**config.mk**
```make
export PLATFORM = ihp-sg13g2
export DESIGN_NAME = pipeline_fetch_unit
export DESIGN_NICKNAME = d
export VERILOG_FILES = /design/src/rtl/pipeline_fetch_unit.sv
export SDC_FILE = /design/constraint.sdc
export NUM_CORES = 1
export LEC_CHECK = 0
export BUFFER_PORTS_ARGS = -buffer_cell sg13g2_buf_2
export CAP_MARGIN = 15
export CORE_ASPECT_RATIO = 1.1
export CORE_MARGIN = 20
export CORE_UTILIZATION = 40
export DETAILED_ROUTE_END_ITERATION = 12
export MAX_ROUTING_LAYER = Metal4
export PLACE_DENSITY = 0.63
export SLEW_MARGIN = 20
export SYNTH_ARGS = -nofsm -noshare
export SYNTH_HDL_FRONTEND = slang
export SYNTH_SLANG_ARGS = --single-unit
```
**constraint.sdc**
```tcl
create_clock -name clk -period 1.36 [get_ports clk]
set_input_delay 0.068 -clock clk [delete_from_list [all_inputs] [get_ports clk]]
set_output_delay 0.068 -clock clk [all_outputs]
set_load 0.005 [all_outputs]
```
**src/rtl/pipeline_fetch_unit.sv**
```systemverilog
// IF-stage front end: PC owner, single-outstanding imem fetch FSM, prefetch queue
// presenting {pcPlus4, instruction} to IF/ID, with stall, ID redirect and halt handling.
module pipeline_fetch_unit #(
  parameter logic [31:0] RESET_PC  = 32'h0000_0000,
  parameter int          QDEPTH    = 2,
  parameter logic [31:0] HALT_WORD = 32'hFFFF_FFFF
) (
  input  logic        clk,
  input  logic        reset,
  output logic        imemReq,
  output logic [31:0] imemAddr,
  input  logic        imemValid,
  input  logic [31:0] imemData,
  input  logic        stall,
  input  logic        redirect,
  input  logic [31:0] redirectPc,
  output logic        instrValid,
  output logic [31:0] instruction,
  output logic [31:0] pcPlus4,
  output logic        endProgram
);
  localparam int PW = (QDEPTH > 1) ? $clog2(QDEPTH) : 1;
  localparam int CW = PW + 1;

  typedef enum logic [1:0] {S_READY, S_WAIT, S_DISCARD, S_HALTED} fetchState_t;

  typedef struct packed {
    logic [31:0] pcPlus4;
    logic [31:0] instr;
  } fetchEntry_t;

  fetchState_t       state, stateNxt;
  logic [31:0]       fetchPc;
  logic              haltSeen;
  logic [CW-1:0]     count;
  logic [PW-1:0]     rdPtr, wrPtr;
  fetchEntry_t       q [QDEPTH];
  logic              push, pop, headHalt;

  // In READY nothing is outstanding, so the space check reduces to count < QDEPTH.
  assign imemReq    = reset && !redirect && (state == S_READY) && !haltSeen &&
                      (count < CW'(QDEPTH));
  assign imemAddr   = {fetchPc[31:2], 2'b00};
  assign instrValid = (count != '0);
  assign instruction = instrValid ? q[rdPtr].instr   : 32'h0;
  assign pcPlus4     = instrValid ? q[rdPtr].pcPlus4 : 32'h0;
  assign headHalt   = (q[rdPtr].instr == HALT_WORD);

  assign push = (state == S_WAIT) && imemValid && !redirect;
  assign pop  = instrValid && !stall && !redirect;

  always_comb begin
    stateNxt = state;
    case (state)
      S_READY:   if (imemReq) stateNxt = S_WAIT;
                 else if (haltSeen) stateNxt = S_HALTED;
      S_WAIT:    if (imemValid) stateNxt = S_READY;
      S_DISCARD: if (imemValid) stateNxt = S_READY;
      S_HALTED:  stateNxt = S_HALTED;
      default:   stateNxt = S_READY;
    endcase
    // A response landing in the redirect cycle is simply dropped; otherwise wait it out.
    if (redirect) begin
      if ((state == S_WAIT || state == S_DISCARD) && !imemValid) stateNxt = S_DISCARD;
      else stateNxt = S_READY;
    end
  end

  always_ff @(posedge clk) begin
    if (!reset) begin
      state      <= S_READY;
      fetchPc    <= RESET_PC;
      haltSeen   <= 1'b0;
      count      <= '0;
      rdPtr      <= '0;
      wrPtr      <= '0;
      endProgram <= 1'b0;
    end else begin
      state <= stateNxt;
      if (redirect) begin
        fetchPc  <= redirectPc;
        haltSeen <= 1'b0;
        count    <= '0;
        rdPtr    <= '0;
        wrPtr    <= '0;
      end else begin
        if (imemReq) fetchPc <= fetchPc + 32'd4;
        if (push) begin
          wrPtr <= wrPtr + 1'b1;
          if (imemData == HALT_WORD) haltSeen <= 1'b1;
        end
        if (pop) rdPtr <= rdPtr + 1'b1;
        count <= count + CW'(push) - CW'(pop);
      end
      if (pop && headHalt) endProgram <= 1'b1;
    end
  end

  // fetchPc is already advanced while WAITing, so it is the issued PC + 4.
  always_ff @(posedge clk) begin
    if (push) q[wrPtr] <= '{pcPlus4: fetchPc, instr: imemData};
  end
endmodule
```
== Word-level counts from Yosys, hierarchy flattened ==
Memories as Yosys holds them, arrays and structs flattened. A register that Yosys moved wholly into a read port is not among the register bits.
Index checks and enable logic that the tools add are counted.

* Bits in registers: 40
* Bits in latches: 0
* Memory bits (writable): 128
* ROM bits: 0
* Bits of input ports: 69
* Output and inout bits: 99
* Word-level logic and storage cells: 58
* Memories kept: 1

* Add/subtract/negate cells: 5
* $mul: 0
* Divide/modulo/power cells: 0
* Order comparisons: 1
* Equal/unequal tests: 7
* Shift-type cells: 0
* Multiplexer cells: 14
* Bitwise operators: 1
* Reductions and logical operators: 22

{| class="wikitable"
|+ Memory list
! memory !! words !! width !! rd ports !! clocked after Yosys merged registers in !! write ports !! line !! source
|-
| q || 2 || 64 || 1 || 1 || 1 || 37 || <nowiki>fetchEntry_t q [QDEPTH];</nowiki>
|}

{| class="wikitable"
|+ Operator list
! cell !! count
|-
| two-way mux 32 bit || 4
|-
| equality test 32 bit, second input constant || 2
|-
| adder 32 x 3 -> 32 bit, second input constant || 1
|-
| logical AND 1 bit || 10
|-
| two-way mux 2 bit || 5
|-
| one-hot mux 2 bit (3 select lines) || 1
|-
| equality test 2 bit, second input constant || 2
|-
| zero test 1 bit || 4
|-
| two-way mux 1 bit || 4
|-
| != test 4 bit, second input constant || 1
|-
| AND reduction 2 bit || 2
|-
| nonzero test 2 bit || 2
|-
| OR reduction 2 bit || 2
|-
| != test 3 x 1 -> 1 bit, second input constant || 1
|-
| adder 1 bit, second input constant || 2
|-
| adder 2 x 1 -> 2 bit || 1
|-
| equality test 2 x 1 -> 1 bit, second input constant || 1
|-
| zero test 2 bit || 1
|-
| less-than comparator 2 bit, second input constant || 1
|-
| subtractor 2 x 1 -> 2 bit || 1
|-
| logical OR 1 bit || 1
|-
| inverter 1 bit || 1
|}

== Longest topological paths before layout ==
Gate-level depths: netlist of run 1.

* Depth in word-level cells: 8
* Depth in mapped cells: 9
* Gate-level depth less buffers: 6

== Least setup slack after synthesis of run 1 ==
OpenSTA, ideal clock, no wires.

* Path kind: register to register
* Start: register fetchPc[2]
* End: register fetchPc[23]
* Library setup time: 0.128 ns
* Arrival: 1.118 ns
* Required time: 1.232 ns
* Setup slack: 0.113 ns
* Cell stages (with the launch flop): 10
* Buffers on the path: 4
* Period minus slack after synthesis: 1.247 ns
* Cell sequence: dfrbpq_1 buf_8 and2_2 buf_8 nand4_1 buf_4 buf_16 nor4_2 xnor2_1 a21oi_1

* Cells in the longest elaborated chain, start to end: 3

{| class="wikitable"
|+ Ends and longest elaborated chain
! what !! line !! source
|-
| from (decl) || 33 || <nowiki>logic [31:0] fetchPc;</nowiki>
|-
| from (signal assigned) || 81 || <nowiki>fetchPc <= redirectPc;</nowiki>
|-
| from (signal assigned) || 87 || <nowiki>if (imemReq) fetchPc <= fetchPc + 32'd4;</nowiki>
|-
| adder 32 x 3 -> 32 bit || 87 ||
|-
| two-way mux 32 bit || 87 ||
|-
| two-way mux 32 bit || 80 || <nowiki>if (redirect) begin</nowiki>
|}

No other way between the ends. The select of a mux whose other input is x is not followed.
A chain may end at the register's enable or synchronous reset.

== Worst setup path after layout of run 1 ==
* Start: register state[1]
* End: memory q[0][60] in the netlist's numbering

* Cells in the longest elaborated chain, start to end: 5

{| class="wikitable"
|+ Ends and longest elaborated chain
! what !! line !! source
|-
| from (decl) || 32 || <nowiki>fetchState_t state, stateNxt;</nowiki>
|-
| from (signal assigned) || 79 || <nowiki>state <= stateNxt;</nowiki>
|-
| equality test 2 x 1 -> 1 bit || 49 || <nowiki>assign push = (state == S_WAIT) && imemValid && !redirect;</nowiki>
|-
| logical AND 1 bit (2 in series) || 49 ||
|-
| two-way mux 1 bit || 101 || <nowiki>if (push) q[wrPtr] <= '{pcPlus4: fetchPc, instr: imemData};</nowiki>
|-
| two-way mux 1 bit (not written as such) || 101 ||
|-
| to (decl) || 37 ||
|}

No other way between the ends.

==> reports/metrics.yaml, run 1 <==
power_and_ir_drop:
  power_mw: 14.0
  seqPwrFrac: 0.554
  total_leakage_power_nw: 1210
  sw_frac_of_total: 0.170
  total_switching_power_mw: 2.38
  p_int_mw: 11.6
  powerDensity_nw_per_um2: 650
  pwr-share-comb: 0.076
  power_frac_clock: 0.370
  ir_drop_uv: 18600
timing:
  max_freq_mhz: 775
  maxSlewViolCount: 0
  finalSetupViolations: 0
  drv_fanout: 1
  layout_setup_ws_ps: 69.3
  finClkSkew_ps: 7.28
  period_share: 0.949
  hold_viol_final: 0
  worst_pin_slew_ps: 238
  holdWs_ps: 62.3
  rsz0062_at_grt: "true"
  slew_headroom: 0.905
  layout_min_cycle_time_ps: 1290
global_route:
  grt_max_degree: 17
  grt_pass1_wl_um: 53800
  globalRouteOverflowTotal: 0
  grt_util_all_layers: 0.113
  first_global_vias: 7785
  antenna_found_initial: 0
critical_path:
  criticalPathCategory: "register to register"
  cp_max_fo: 8
  cp-start-kind: "register"
  required_ps: 1610
  crit_path_cell_trace: "nand3b_1 -> nor3_1 -> buf_4 -> buf_8 -> buf_2 -> mux2_1"
  slowest_delay_ps: 210
  slowest_stage: "dfrbpq_2"
  endpoint_kind: "register"
  arrival_ps: 1540
yosys:
  ys_warn_count: 1
  seq_area_frac_synth: 0.524
  synthCells: 858
  yosysUniqueCellTypes: 37
  netlist_area_um2: 15800
  avgSynthCellArea_um2: 18.4
  ys_ff_latch: 169
die:
  core.rowCount: 54
  coreArea_um2: 38600
  die_x_um: 229
  taps: 0
  initial_core_util: 0.409
  dieArea_um2: 57000
  ios: 168
  die_h_um: 248
clock_network:
  cts.path.max_buffers: 3
  h-tree-depth: 5
  clk_pin_slew_worst_paths_ps: 30
  clock-sinks: 169
  clk_latency_ps: 370
  cts_buffers: 49
  root_buffer: "buf_8"
  cts_tree: "built"
finish:
  final_area_um2: 21500
  n_fill_cell: 2077
  antenna_cells: 0
  mostFrequentLayoutCells: "buf_2, tiehi, dfrbpq_1"
  final_util: 0.558
  drive_gt1_frac: 0.220
  final_common_cell: "buf_2"
  area_delta_synth_final_pct: 36.4
  nets: 1396
drt:
  final_antenna_net_count: 0
  avgRoutedWirePerCell_um: 26.4
  vias: 7139
  drc: 0
  dr.pass1.iters: 4
  totalWireLength_um: 35200
  viasPerCell: 5.35
  dr.first_iter.drc_count: 319
placed_design:
  post-place-ws_ps: -122
  dpl.hpwl_um: 27000
  gp_congestion: 0.653
  post_dp_cell_area_um2: 18700
  portBuffers: 165
hold_path:
  hp-class: "input pin to register"
job:
  max_cap_violations: 0
status:
  status: "finished with violations"
  violations: "max-fanout violations"
## layer usage
metal	global-route usage	vias up	wire (um)	part of all wire
Metal2	0.202	3210	19100	0.54
Metal3	0.132	79	15600	0.44
Metal5	-	-	0	0
Metal4	0.000458	0	479	0.014
Metal1	-	3850	-	-
## metrics by stage
stage,TNS (ps),cells
2_1_floorplan,0,1027
3_3_place_gp,0,1201
3_5_place_dp,-665,1203
4_1_cts,0,1329
5_1_grt,-274,1334
6_report,0,1334
## cell families (layout without fill, tap and decap cells)
| kind of cell | count (synthesis) | after routing | share of synthesized area |
|---|---|---|---|
| AO/OA/AOI/OAI | 135 | 135 | 0.0794 |
| XOR/XNOR | 23 | 23 | 0.0211 |
| buffers and inverters | 123 | 430 | 0.0641 |
| flip-flops | 169 | 169 | 0.524 |
| multiplexers | 131 | 131 | 0.151 |
| other | 2 | 171 | 0.000919 |
| AND/OR/NAND/NOR | 275 | 275 | 0.159 |
## power by group through the flow
stage,Combinational [mW],Clock [mW],Sequential [mW]
after CTS,1.06,5.23,7.75
after global routing,1.18,5.46,7.80
after global placement,0.916,0,7.80
final,1.07,5.17,7.75
after floorplan,0.676,0,7.70
after detailed placement,0.930,0,7.81
## worst max-delay path, delay by kind of cell (launching register included)
family / cells / cell delay, ps
multiplexers: 1 / 190
AND/OR/NAND/NOR: 2 / 340
flip-flops: 1 / 210
buffers and inverters: 3 / 430
## final cells by class
class | count | area, um2 | share of cell area
sequential | 169 | 8290 | 0.385
multi-input combinational | 564 | 6510 | 0.302
timing repair buffer | 359 | 3870 | 0.180
clock buffer | 49 | 1500 | 0.0698
tie | 171 | 1240 | 0.0576
inverter | 13 | 81.6 | 0.00379
clock inverter | 9 | 49.0 | 0.00227
## registers in the layout, indices dropped and copies added (netlist names), named ones only
| register | flops |
|---|---|
| state | 2 |
| wrPtr | 1 |
| fetchPc | 32 |
| count | 2 |
| rdPtr | 1 |
| q | 128 |
| haltSeen | 1 |
| endProgram | 1 |
## final timing paths
path	startpoint	endpoint	slack, ps	cells after the start
min	redirect	fetchPc[0]$_SDFFE_PN0P_	60	4
max	state[1]$_SDFFE_PN0P_	q[0][60]$_DFFE_PP_	70	6
max reg2reg	state[1]$_SDFFE_PN0P_	q[0][60]$_DFFE_PP_	70	6
min reg2reg	fetchPc[1]$_SDFFE_PN0P_	fetchPc[1]$_SDFFE_PN0P_	310	2
## synth_stat cells (all sizes together)
cell type	n	area [um2]
a21oi	93	844
a221oi	4	58.1
a22oi	4	43.4
and2	7	65.3
and3	2	25.4
and4	9	131
buf	110	940
dfrbpq	169	8280
inv	13	72.6
mux2	131	2380
nand2	140	1020
nand2b	7	63.5
nand3	18	163
nand3b	2	25.4
nand4	21	229
nor2	22	163
nor2b	4	39.9
nor3	20	196
nor4	16	327
o21ai	34	308
or2	6	54.4
or4	1	14.5
tiehi	1	7.26
tielo	1	7.26
xnor2	21	305
xor2	2	29.0
## timing repair
action                                 in CTS  in global routing
setup endpoints to repair                  68                108
setup buffers                               1                  5
endpoints found under the hold margin     102                  0
pin swaps                                   0                  4
hold buffers                               67                  0
resized for setup                          25                 21
Note: power is estimated with default switching activity, not from simulation.
==> run 2: changes to the inputs <==
--- a/config.mk
+++ b/config.mk
@@ -9,10 +9,10 @@
 export CAP_MARGIN = 15
 export CORE_ASPECT_RATIO = 1.1
 export CORE_MARGIN = 20
-export CORE_UTILIZATION = 40
+export CORE_UTILIZATION = 45
 export DETAILED_ROUTE_END_ITERATION = 12
 export MAX_ROUTING_LAYER = Metal4
-export PLACE_DENSITY = 0.63
+export PLACE_DENSITY = 0.7
 export SLEW_MARGIN = 20
 export SYNTH_ARGS = -nofsm -noshare
 export SYNTH_HDL_FRONTEND = slang
==> run 2 against run 1 <==
- the flow still finishes with violations (max-fanout violations)
- clock power about the same
- first-iteration DRC count down 10%
- routed wire length down 0.34%
- count of clock-buffer cells in the layout unchanged
- via count about the same
- register-to-register slack better by 30 ps
- non-clock buffer count down 8
- critical path type is now register to output pin
- critical endpoint is now pcPlus4[24]
- largest power group unchanged
==> reports/metrics.yaml, run 2 (synthesized netlist as in run 1, its figures left out) <==
clock_network:
  root_buffer: "buf_8"
  clk_latency_ps: 380  # about the same
  h-tree-depth: 5  # unchanged
  cts_buffers: 49  # unchanged
  clk_pin_slew_worst_paths_ps: 30  # about the same
  cts_tree: "built"
  cts.path.max_buffers: 3  # unchanged
  clock-sinks: 169  # unchanged
power_and_ir_drop:
  powerDensity_nw_per_um2: 651  # +0.18%
  sw_frac_of_total: 0.170  # about the same
  total_switching_power_mw: 2.38  # about the same
  pwr-share-comb: 0.077  # about the same
  total_leakage_power_nw: 960  # -21%
  ir_drop_uv: 11000  # -41%
  p_int_mw: 11.6  # about the same
  power_frac_clock: 0.368  # -0.002
  seqPwrFrac: 0.555  # about the same
finish:
  largest-register: "q"
  largestRegisters: "q x128, fetchPc x32"
  mostFrequentLayoutCells: "buf_2, tiehi, dfrbpq_1"
  area_delta_synth_final_pct: 36.2
  final_common_cell: "buf_2"
  drive_gt1_frac: 0.225  # +0.00510
  final_area_um2: 21500  # -0.19%
  nets: 1388  # -0.57%
  final_cell_count_no_fill: 1326  # -0.60%
  antenna_cells: 0  # unchanged
  largest_register_ffs: 128  # unchanged
die:
  taps: 0  # unchanged
  ios: 168  # unchanged
  core.rowCount: 51  # -5.6%
  die_h_um: 236  # -4.8%
  coreArea_um2: 34300  # -11%
  dieArea_um2: 51700  # -9.3%
  die_x_um: 219  # -4.7%
  initial_core_util: 0.460  # +0.0509
drt:
  final_antenna_net_count: 0  # unchanged
  dr.pass1.iters: 5  # +1
  drc: 0  # unchanged
  dr.first_iter.drc_count: 287  # -10%
  viasPerCell: 5.38  # +0.62%
  avgRoutedWirePerCell_um: 26.4  # +0.26%
  totalWireLength_um: 35000  # -0.34%
  vias: 7140  # +0.014%
global_route:
  grt_pass1_wl_um: 53100  # -1.3%
  first_global_vias: 7651  # -1.7%
  globalRouteOverflowTotal: 0  # unchanged
  grt_util_all_layers: 0.124  # +0.0109
  antenna_found_initial: 0  # unchanged
  grt_max_degree: 17  # unchanged
timing:
  layout_min_cycle_time_ps: 1270  # -17.9 ps
  rsz0062_at_grt: "true"
  slew_headroom: 0.915  # +0.00979
  maxSlewViolCount: 0  # unchanged
  drv_fanout: 1  # unchanged
  setup_tns_ps: 0  # unchanged
  finalSetupViolations: 0  # unchanged
  finClkSkew_ps: 17.0  # +9.70 ps
  max_freq_mhz: 786  # +1.4%
  holdWs_ps: 70.4  # +8.01 ps
  layout_setup_ws_ps: 87.2  # +17.9 ps
  worst_pin_slew_ps: 213  # -24.5 ps
  period_share: 0.936  # -0.0132
  hold_viol_final: 0  # unchanged
placed_design:
  post-place-ws_ps: 11.9  # +134 ps
  post_dp_cell_area_um2: 18600  # -0.34%
  dpl.hpwl_um: 26700  # -0.87%
  gp_congestion: 0.680  # +4.3%
  portBuffers: 165  # unchanged
  dp_cells: 1192  # -0.91%
critical_path:
  criticalPathCategory: "register to output pin"
  endpoint_kind: "output pin"
  rrSetupSlack_ps: 100  # +30 ps
  cpMostUsedCell: "buf_8"
  cp_max_fo: 8  # unchanged
  r2r-end: "q[1][44]$_DFFE_PP_"
  worstReg2RegStart: "state[0]$_SDFFE_PN0P_"
  arrival_ps: 1200  # -340 ps
  slowest_delay_ps: 220  # about the same
  reg2reg_depth: 6  # unchanged
  required_ps: 1290  # -320 ps
  cp-start-kind: "register"
  slowest_stage: "dfrbpq_2"
  crit_path_cell_trace: "inv_4 -> buf_8 -> buf_8 -> buf_4 -> nand2_1 -> a21oi_1 -> buf_2"
hold_path:
  hp-class: "input pin to register"
  holdPathStages: 4  # unchanged
  hold_start: "redirect"
  hold_path_end: "fetchPc[0]$_SDFFE_PN0P_"
job:
  max_cap_violations: 0  # unchanged
status:
  status: "finished with violations"
  violations: "max-fanout violations"
==> run 2: repair_timing <==
item | 4_1_cts | 5_1_grt
resized for setup | 17 | 18
endpoints found under the hold margin | 103 | 0
setup buffers | 4 | 2
endpoints found under the setup margin | 65 | 77
pin swaps | 1 | 3
hold buffers | 70 | 0
==> run 2: metrics by stage <==
step,power (mW),util
3_5_place_dp,8.74,0.542
2_1_floorplan,8.38,-
3_3_place_gp,8.70,0.542
4_1_cts,14.0,0.623
5_1_grt,14.4,0.626
6_report,14.0,0.626
==> run 2: layout make-up <==
class	count	area, um2
fill	1686	12800
sequential	169	8280
multi-input combinational	564	6510
timing repair buffer	351	3830
clock buffer	49	1500
tie	171	1240
inverter	13	78.0
clock inverter	9	49.0
==> run 2: worst max-delay path: cells and delay by family, from the launching register on <==
kind,cells,cell delay (ps)
flops,1,220
compound gates,1,100
buf+inv,5,470
simple gates,1,60
==> run 2: metal layers <==
metal,share of wire,routed length [um],GRT usage
Metal2,0.54,19000,0.227
Metal3,0.43,15200,0.139
Metal5,0,0,-
Metal4,0.023,790,0.00112
==> run 2: worst max path at each step <==
| stage | endpoint | slack (ps) | depth (start not counted) |
|---|---|---|---|
| after floorplan | fetchPc[23]$_SDFFE_PN0P_ | 110 | 9 |
| after global routing | pcPlus4[24] | -30 | 7 |
| after detailed placement | pcPlus4[14] | 10 | 5 |
| after global placement | pcPlus4[9] | 3 | 5 |
| after CTS | instruction[12] | 3 | 6 |
| final | pcPlus4[24] | 90 | 7 |
==> run 2: power groups by stage <==
stage,Clock (mW),Combinational (mW),Sequential [mW]
2_1_floorplan,0,0.676,7.70
3_3_place_gp,0,0.903,7.80
3_5_place_dp,0,0.926,7.81
4_1_cts,5.20,1.06,7.76
5_1_grt,5.42,1.19,7.81
6_report,5.15,1.08,7.76
==> run 3: changes to the inputs <==
--- a/config.mk
+++ b/config.mk
@@ -8,7 +8,7 @@
 export BUFFER_PORTS_ARGS = -buffer_cell sg13g2_buf_2
 export CAP_MARGIN = 15
 export CORE_ASPECT_RATIO = 1.1
-export CORE_MARGIN = 20
+export CORE_MARGIN = 25
 export CORE_UTILIZATION = 45
 export DETAILED_ROUTE_END_ITERATION = 12
 export MAX_ROUTING_LAYER = Metal4
==> constraint.sdc (replaced) <==
create_clock -name clk -period 1.18 [get_ports clk]
set_input_delay 0.059 -clock clk [delete_from_list [all_inputs] [get_ports clk]]
set_output_delay 0.059 -clock clk [all_outputs]
set_load 0.005 [all_outputs]
==> run 3 against run 2 <==
- the run ends with max-fanout violations, negative setup slack unresolved
- sequential share of layout area fell by 3.0 points
- routed wire length rose by 9.2%
- die area grew 9.0%
- sequential cell count unchanged
- register-to-register slack lost 180 ps
- critical path type is now register to register
- power up 17%
- core utilization up 5.2 points
- critical path depth grew 1
==> reports/metrics.yaml, run 3 (synthesized netlist as in run 1, its figures left out) <==
critical_path:
  slowest_delay_ps: 210  # about the same
  crit_path_cell_trace: "buf_4 -> buf_8 -> buf_2 -> nand2b_2 -> or2_1 -> a221oi_1 -> nand4_1 -> o21ai_1"
  slowest_stage: "dfrbpq_2"
  criticalPathCategory: "register to register"
  required_ps: 1430  # +140 ps
  arrival_ps: 1510  # +310 ps
  endpoint_kind: "register"
  cp-start-kind: "register"
  cp_max_fo: 5  # -3
timing:
  rsz0062_at_grt: "true"
  layout_setup_ws_ps: -82.8  # -170 ps
  finalSetupViolations: 41  # +41
  max_freq_mhz: 792
  hold_viol_final: 0  # unchanged
  layout_min_cycle_time_ps: 1260
  drv_fanout: 1  # unchanged
  finClkSkew_ps: 22.1  # +5.13 ps
  holdWs_ps: 62.0  # -8.35 ps
  period_share: 1.07
  worst_pin_slew_ps: 222  # +9.35 ps
  slew_headroom: 0.911  # -0.00373
  maxSlewViolCount: 0  # unchanged
drt:
  drc: 0  # unchanged
  wl_metal3_um: 15900  # +4.5%
  totalWireLength_um: 38300  # +9.2%
  top_layer_used: "Metal4"
  wl_metal4_um: 732  # -7.3%
  dr.first_iter.drc_count: 384  # +34%
  dr.pass1.iters: 4  # -1
  vias: 7472  # +4.6%
  avgRoutedWirePerCell_um: 27.8  # +5.2%
  wl_metal2_um: 21600  # +14%
  final_antenna_net_count: 0  # unchanged
  viasPerCell: 5.43  # +0.77%
finish:
  final_cell_count_no_fill: 1377  # +3.8%
  drive_gt1_frac: 0.315  # +0.0897
  largestRegisters: "q x128, fetchPc x32"
  nets: 1439  # +3.7%
  largest_register_ffs: 128  # unchanged
  final_common_cell: "buf_2"
  area_delta_synth_final_pct: 47.6
  largest-register: "q"
  mostFrequentLayoutCells: "buf_2, tiehi, dfrbpq_1"
  n_fill_cell: 1524  # -9.6%
  antenna_cells: 0  # unchanged
clock_network:
  clock-sinks: 169  # unchanged
  cts_buffers: 49  # unchanged
  clk_pin_slew_worst_paths_ps: 30  # about the same
  cts.path.max_buffers: 3  # unchanged
  root_buffer: "buf_8"
  h-tree-depth: 5  # unchanged
  cts_tree: "built"
  clk_latency_ps: 380  # about the same
job:
  max_cap_violations: 0  # unchanged
power_and_ir_drop:
  seqPwrFrac: 0.548  # -0.007
  power_frac_clock: 0.364  # -0.004
  p_int_mw: 13.5  # +16%
  total_leakage_power_nw: 901  # -6.1%
  pwr-share-comb: 0.088  # +0.011
  ir_drop_uv: 12900  # +17%
  powerDensity_nw_per_um2: 701  # +7.7%
  sw_frac_of_total: 0.175  # +0.00466
  total_switching_power_mw: 2.85  # +20%
  power_mw: 16.3  # +17%
placed_design:
  portBuffers: 165  # unchanged
  dp_cells: 1213  # +1.8%
  dpl.hpwl_um: 28200  # +5.5%
  gp_congestion: 0.670  # -1.6%
die:
  initial_core_util: 0.460  # unchanged
  core.rowCount: 51  # unchanged
  die_h_um: 246  # +4.2%
  coreArea_um2: 34300  # unchanged
  die_x_um: 229  # +4.6%
  dieArea_um2: 56300  # +9.0%
  ios: 168  # unchanged
  taps: 0  # unchanged
status:
  status: "finished with violations"
  violations: "max-fanout violations, negative setup slack"
global_route:
  antenna_found_initial: 0  # unchanged
  grt_util_all_layers: 0.122  # -0.00204
  first_global_vias: 7959  # +4.0%
  grt_max_degree: 17  # unchanged
  grt_pass1_wl_um: 57000  # +7.3%
  globalRouteOverflowTotal: 0  # unchanged
hold_path:
  hp-class: "input pin to register"
## run 3: metal layers
metal / GRT usage / vias up
Metal2: 0.227 / 3431
Metal3: 0.133 / 113
Metal4: 0.00245 / 0
Metal5: - / -
Metal1: - / 3928
## run 3: final cells by class
class                           count  area, um2  share of cell area
Timing Repair Buffer              402       5140               0.221
Inverter                           13       88.9             0.00382
Sequential cell                   169       8290               0.356
Multi-Input combinational cell    564       6980               0.300
Clock buffer                       49       1500              0.0646
Tie cell                          171       1240              0.0533
Clock inverter                      9       49.0             0.00210
## run 3: metrics by stage
step,setup TNS [ps],cell area [um2],utilization,setup slack (ps)
2_1_floorplan,-567,17000,-,-65.7
3_3_place_gp,-324,18800,0.548,-26.0
3_5_place_dp,-3410,18800,0.548,-68.7
4_1_cts,-3970,22600,0.660,-63.3
5_1_grt,-11850,23300,0.679,-199
6_report,-1000,23300,0.679,-82.8
## run 3: worst max-delay path, delay by kind of cell, from the launching register on
| kind | cells | cell delay (ps) |
|---|---|---|
| buffers and inverters | 3 | 240 |
| flip-flops | 1 | 210 |
| AO/OA/AOI/OAI | 2 | 290 |
| AND/OR/NAND/NOR | 3 | 380 |
## run 3: path summary, 6_finish.rpt
path / start / endpoint / slack (ps) / cells past startpoint
worst min register to register: endProgram$_SDFFE_PN0P_ / endProgram$_SDFFE_PN0P_ / 300 / 2
worst max-delay path: register / endProgram$_SDFFE_PN0P_ / -80 / 8
worst max register to register: register / endProgram$_SDFFE_PN0P_ / -80 / 8
worst min-delay path: reset / endProgram$_SDFFE_PN0P_ / 60 / 4
## run 3: power by group through the flow
stage,Clock [mW],Sequential (mW),Combinational (mW)
after floorplan,0,8.88,0.779
after global placement,0,8.97,1.07
after detailed placement,0,8.99,1.10
after CTS,5.99,8.94,1.33
after global routing,6.26,9.01,1.57
final,5.95,8.95,1.44
## run 3: repair_timing
item,in CTS,in global routing
endpoints found under the hold margin,102,0
endpoints found under the setup margin,170,203
setup buffers,17,27
gates resized for setup,165,68
hold buffers,66,0
pin swaps,29,65
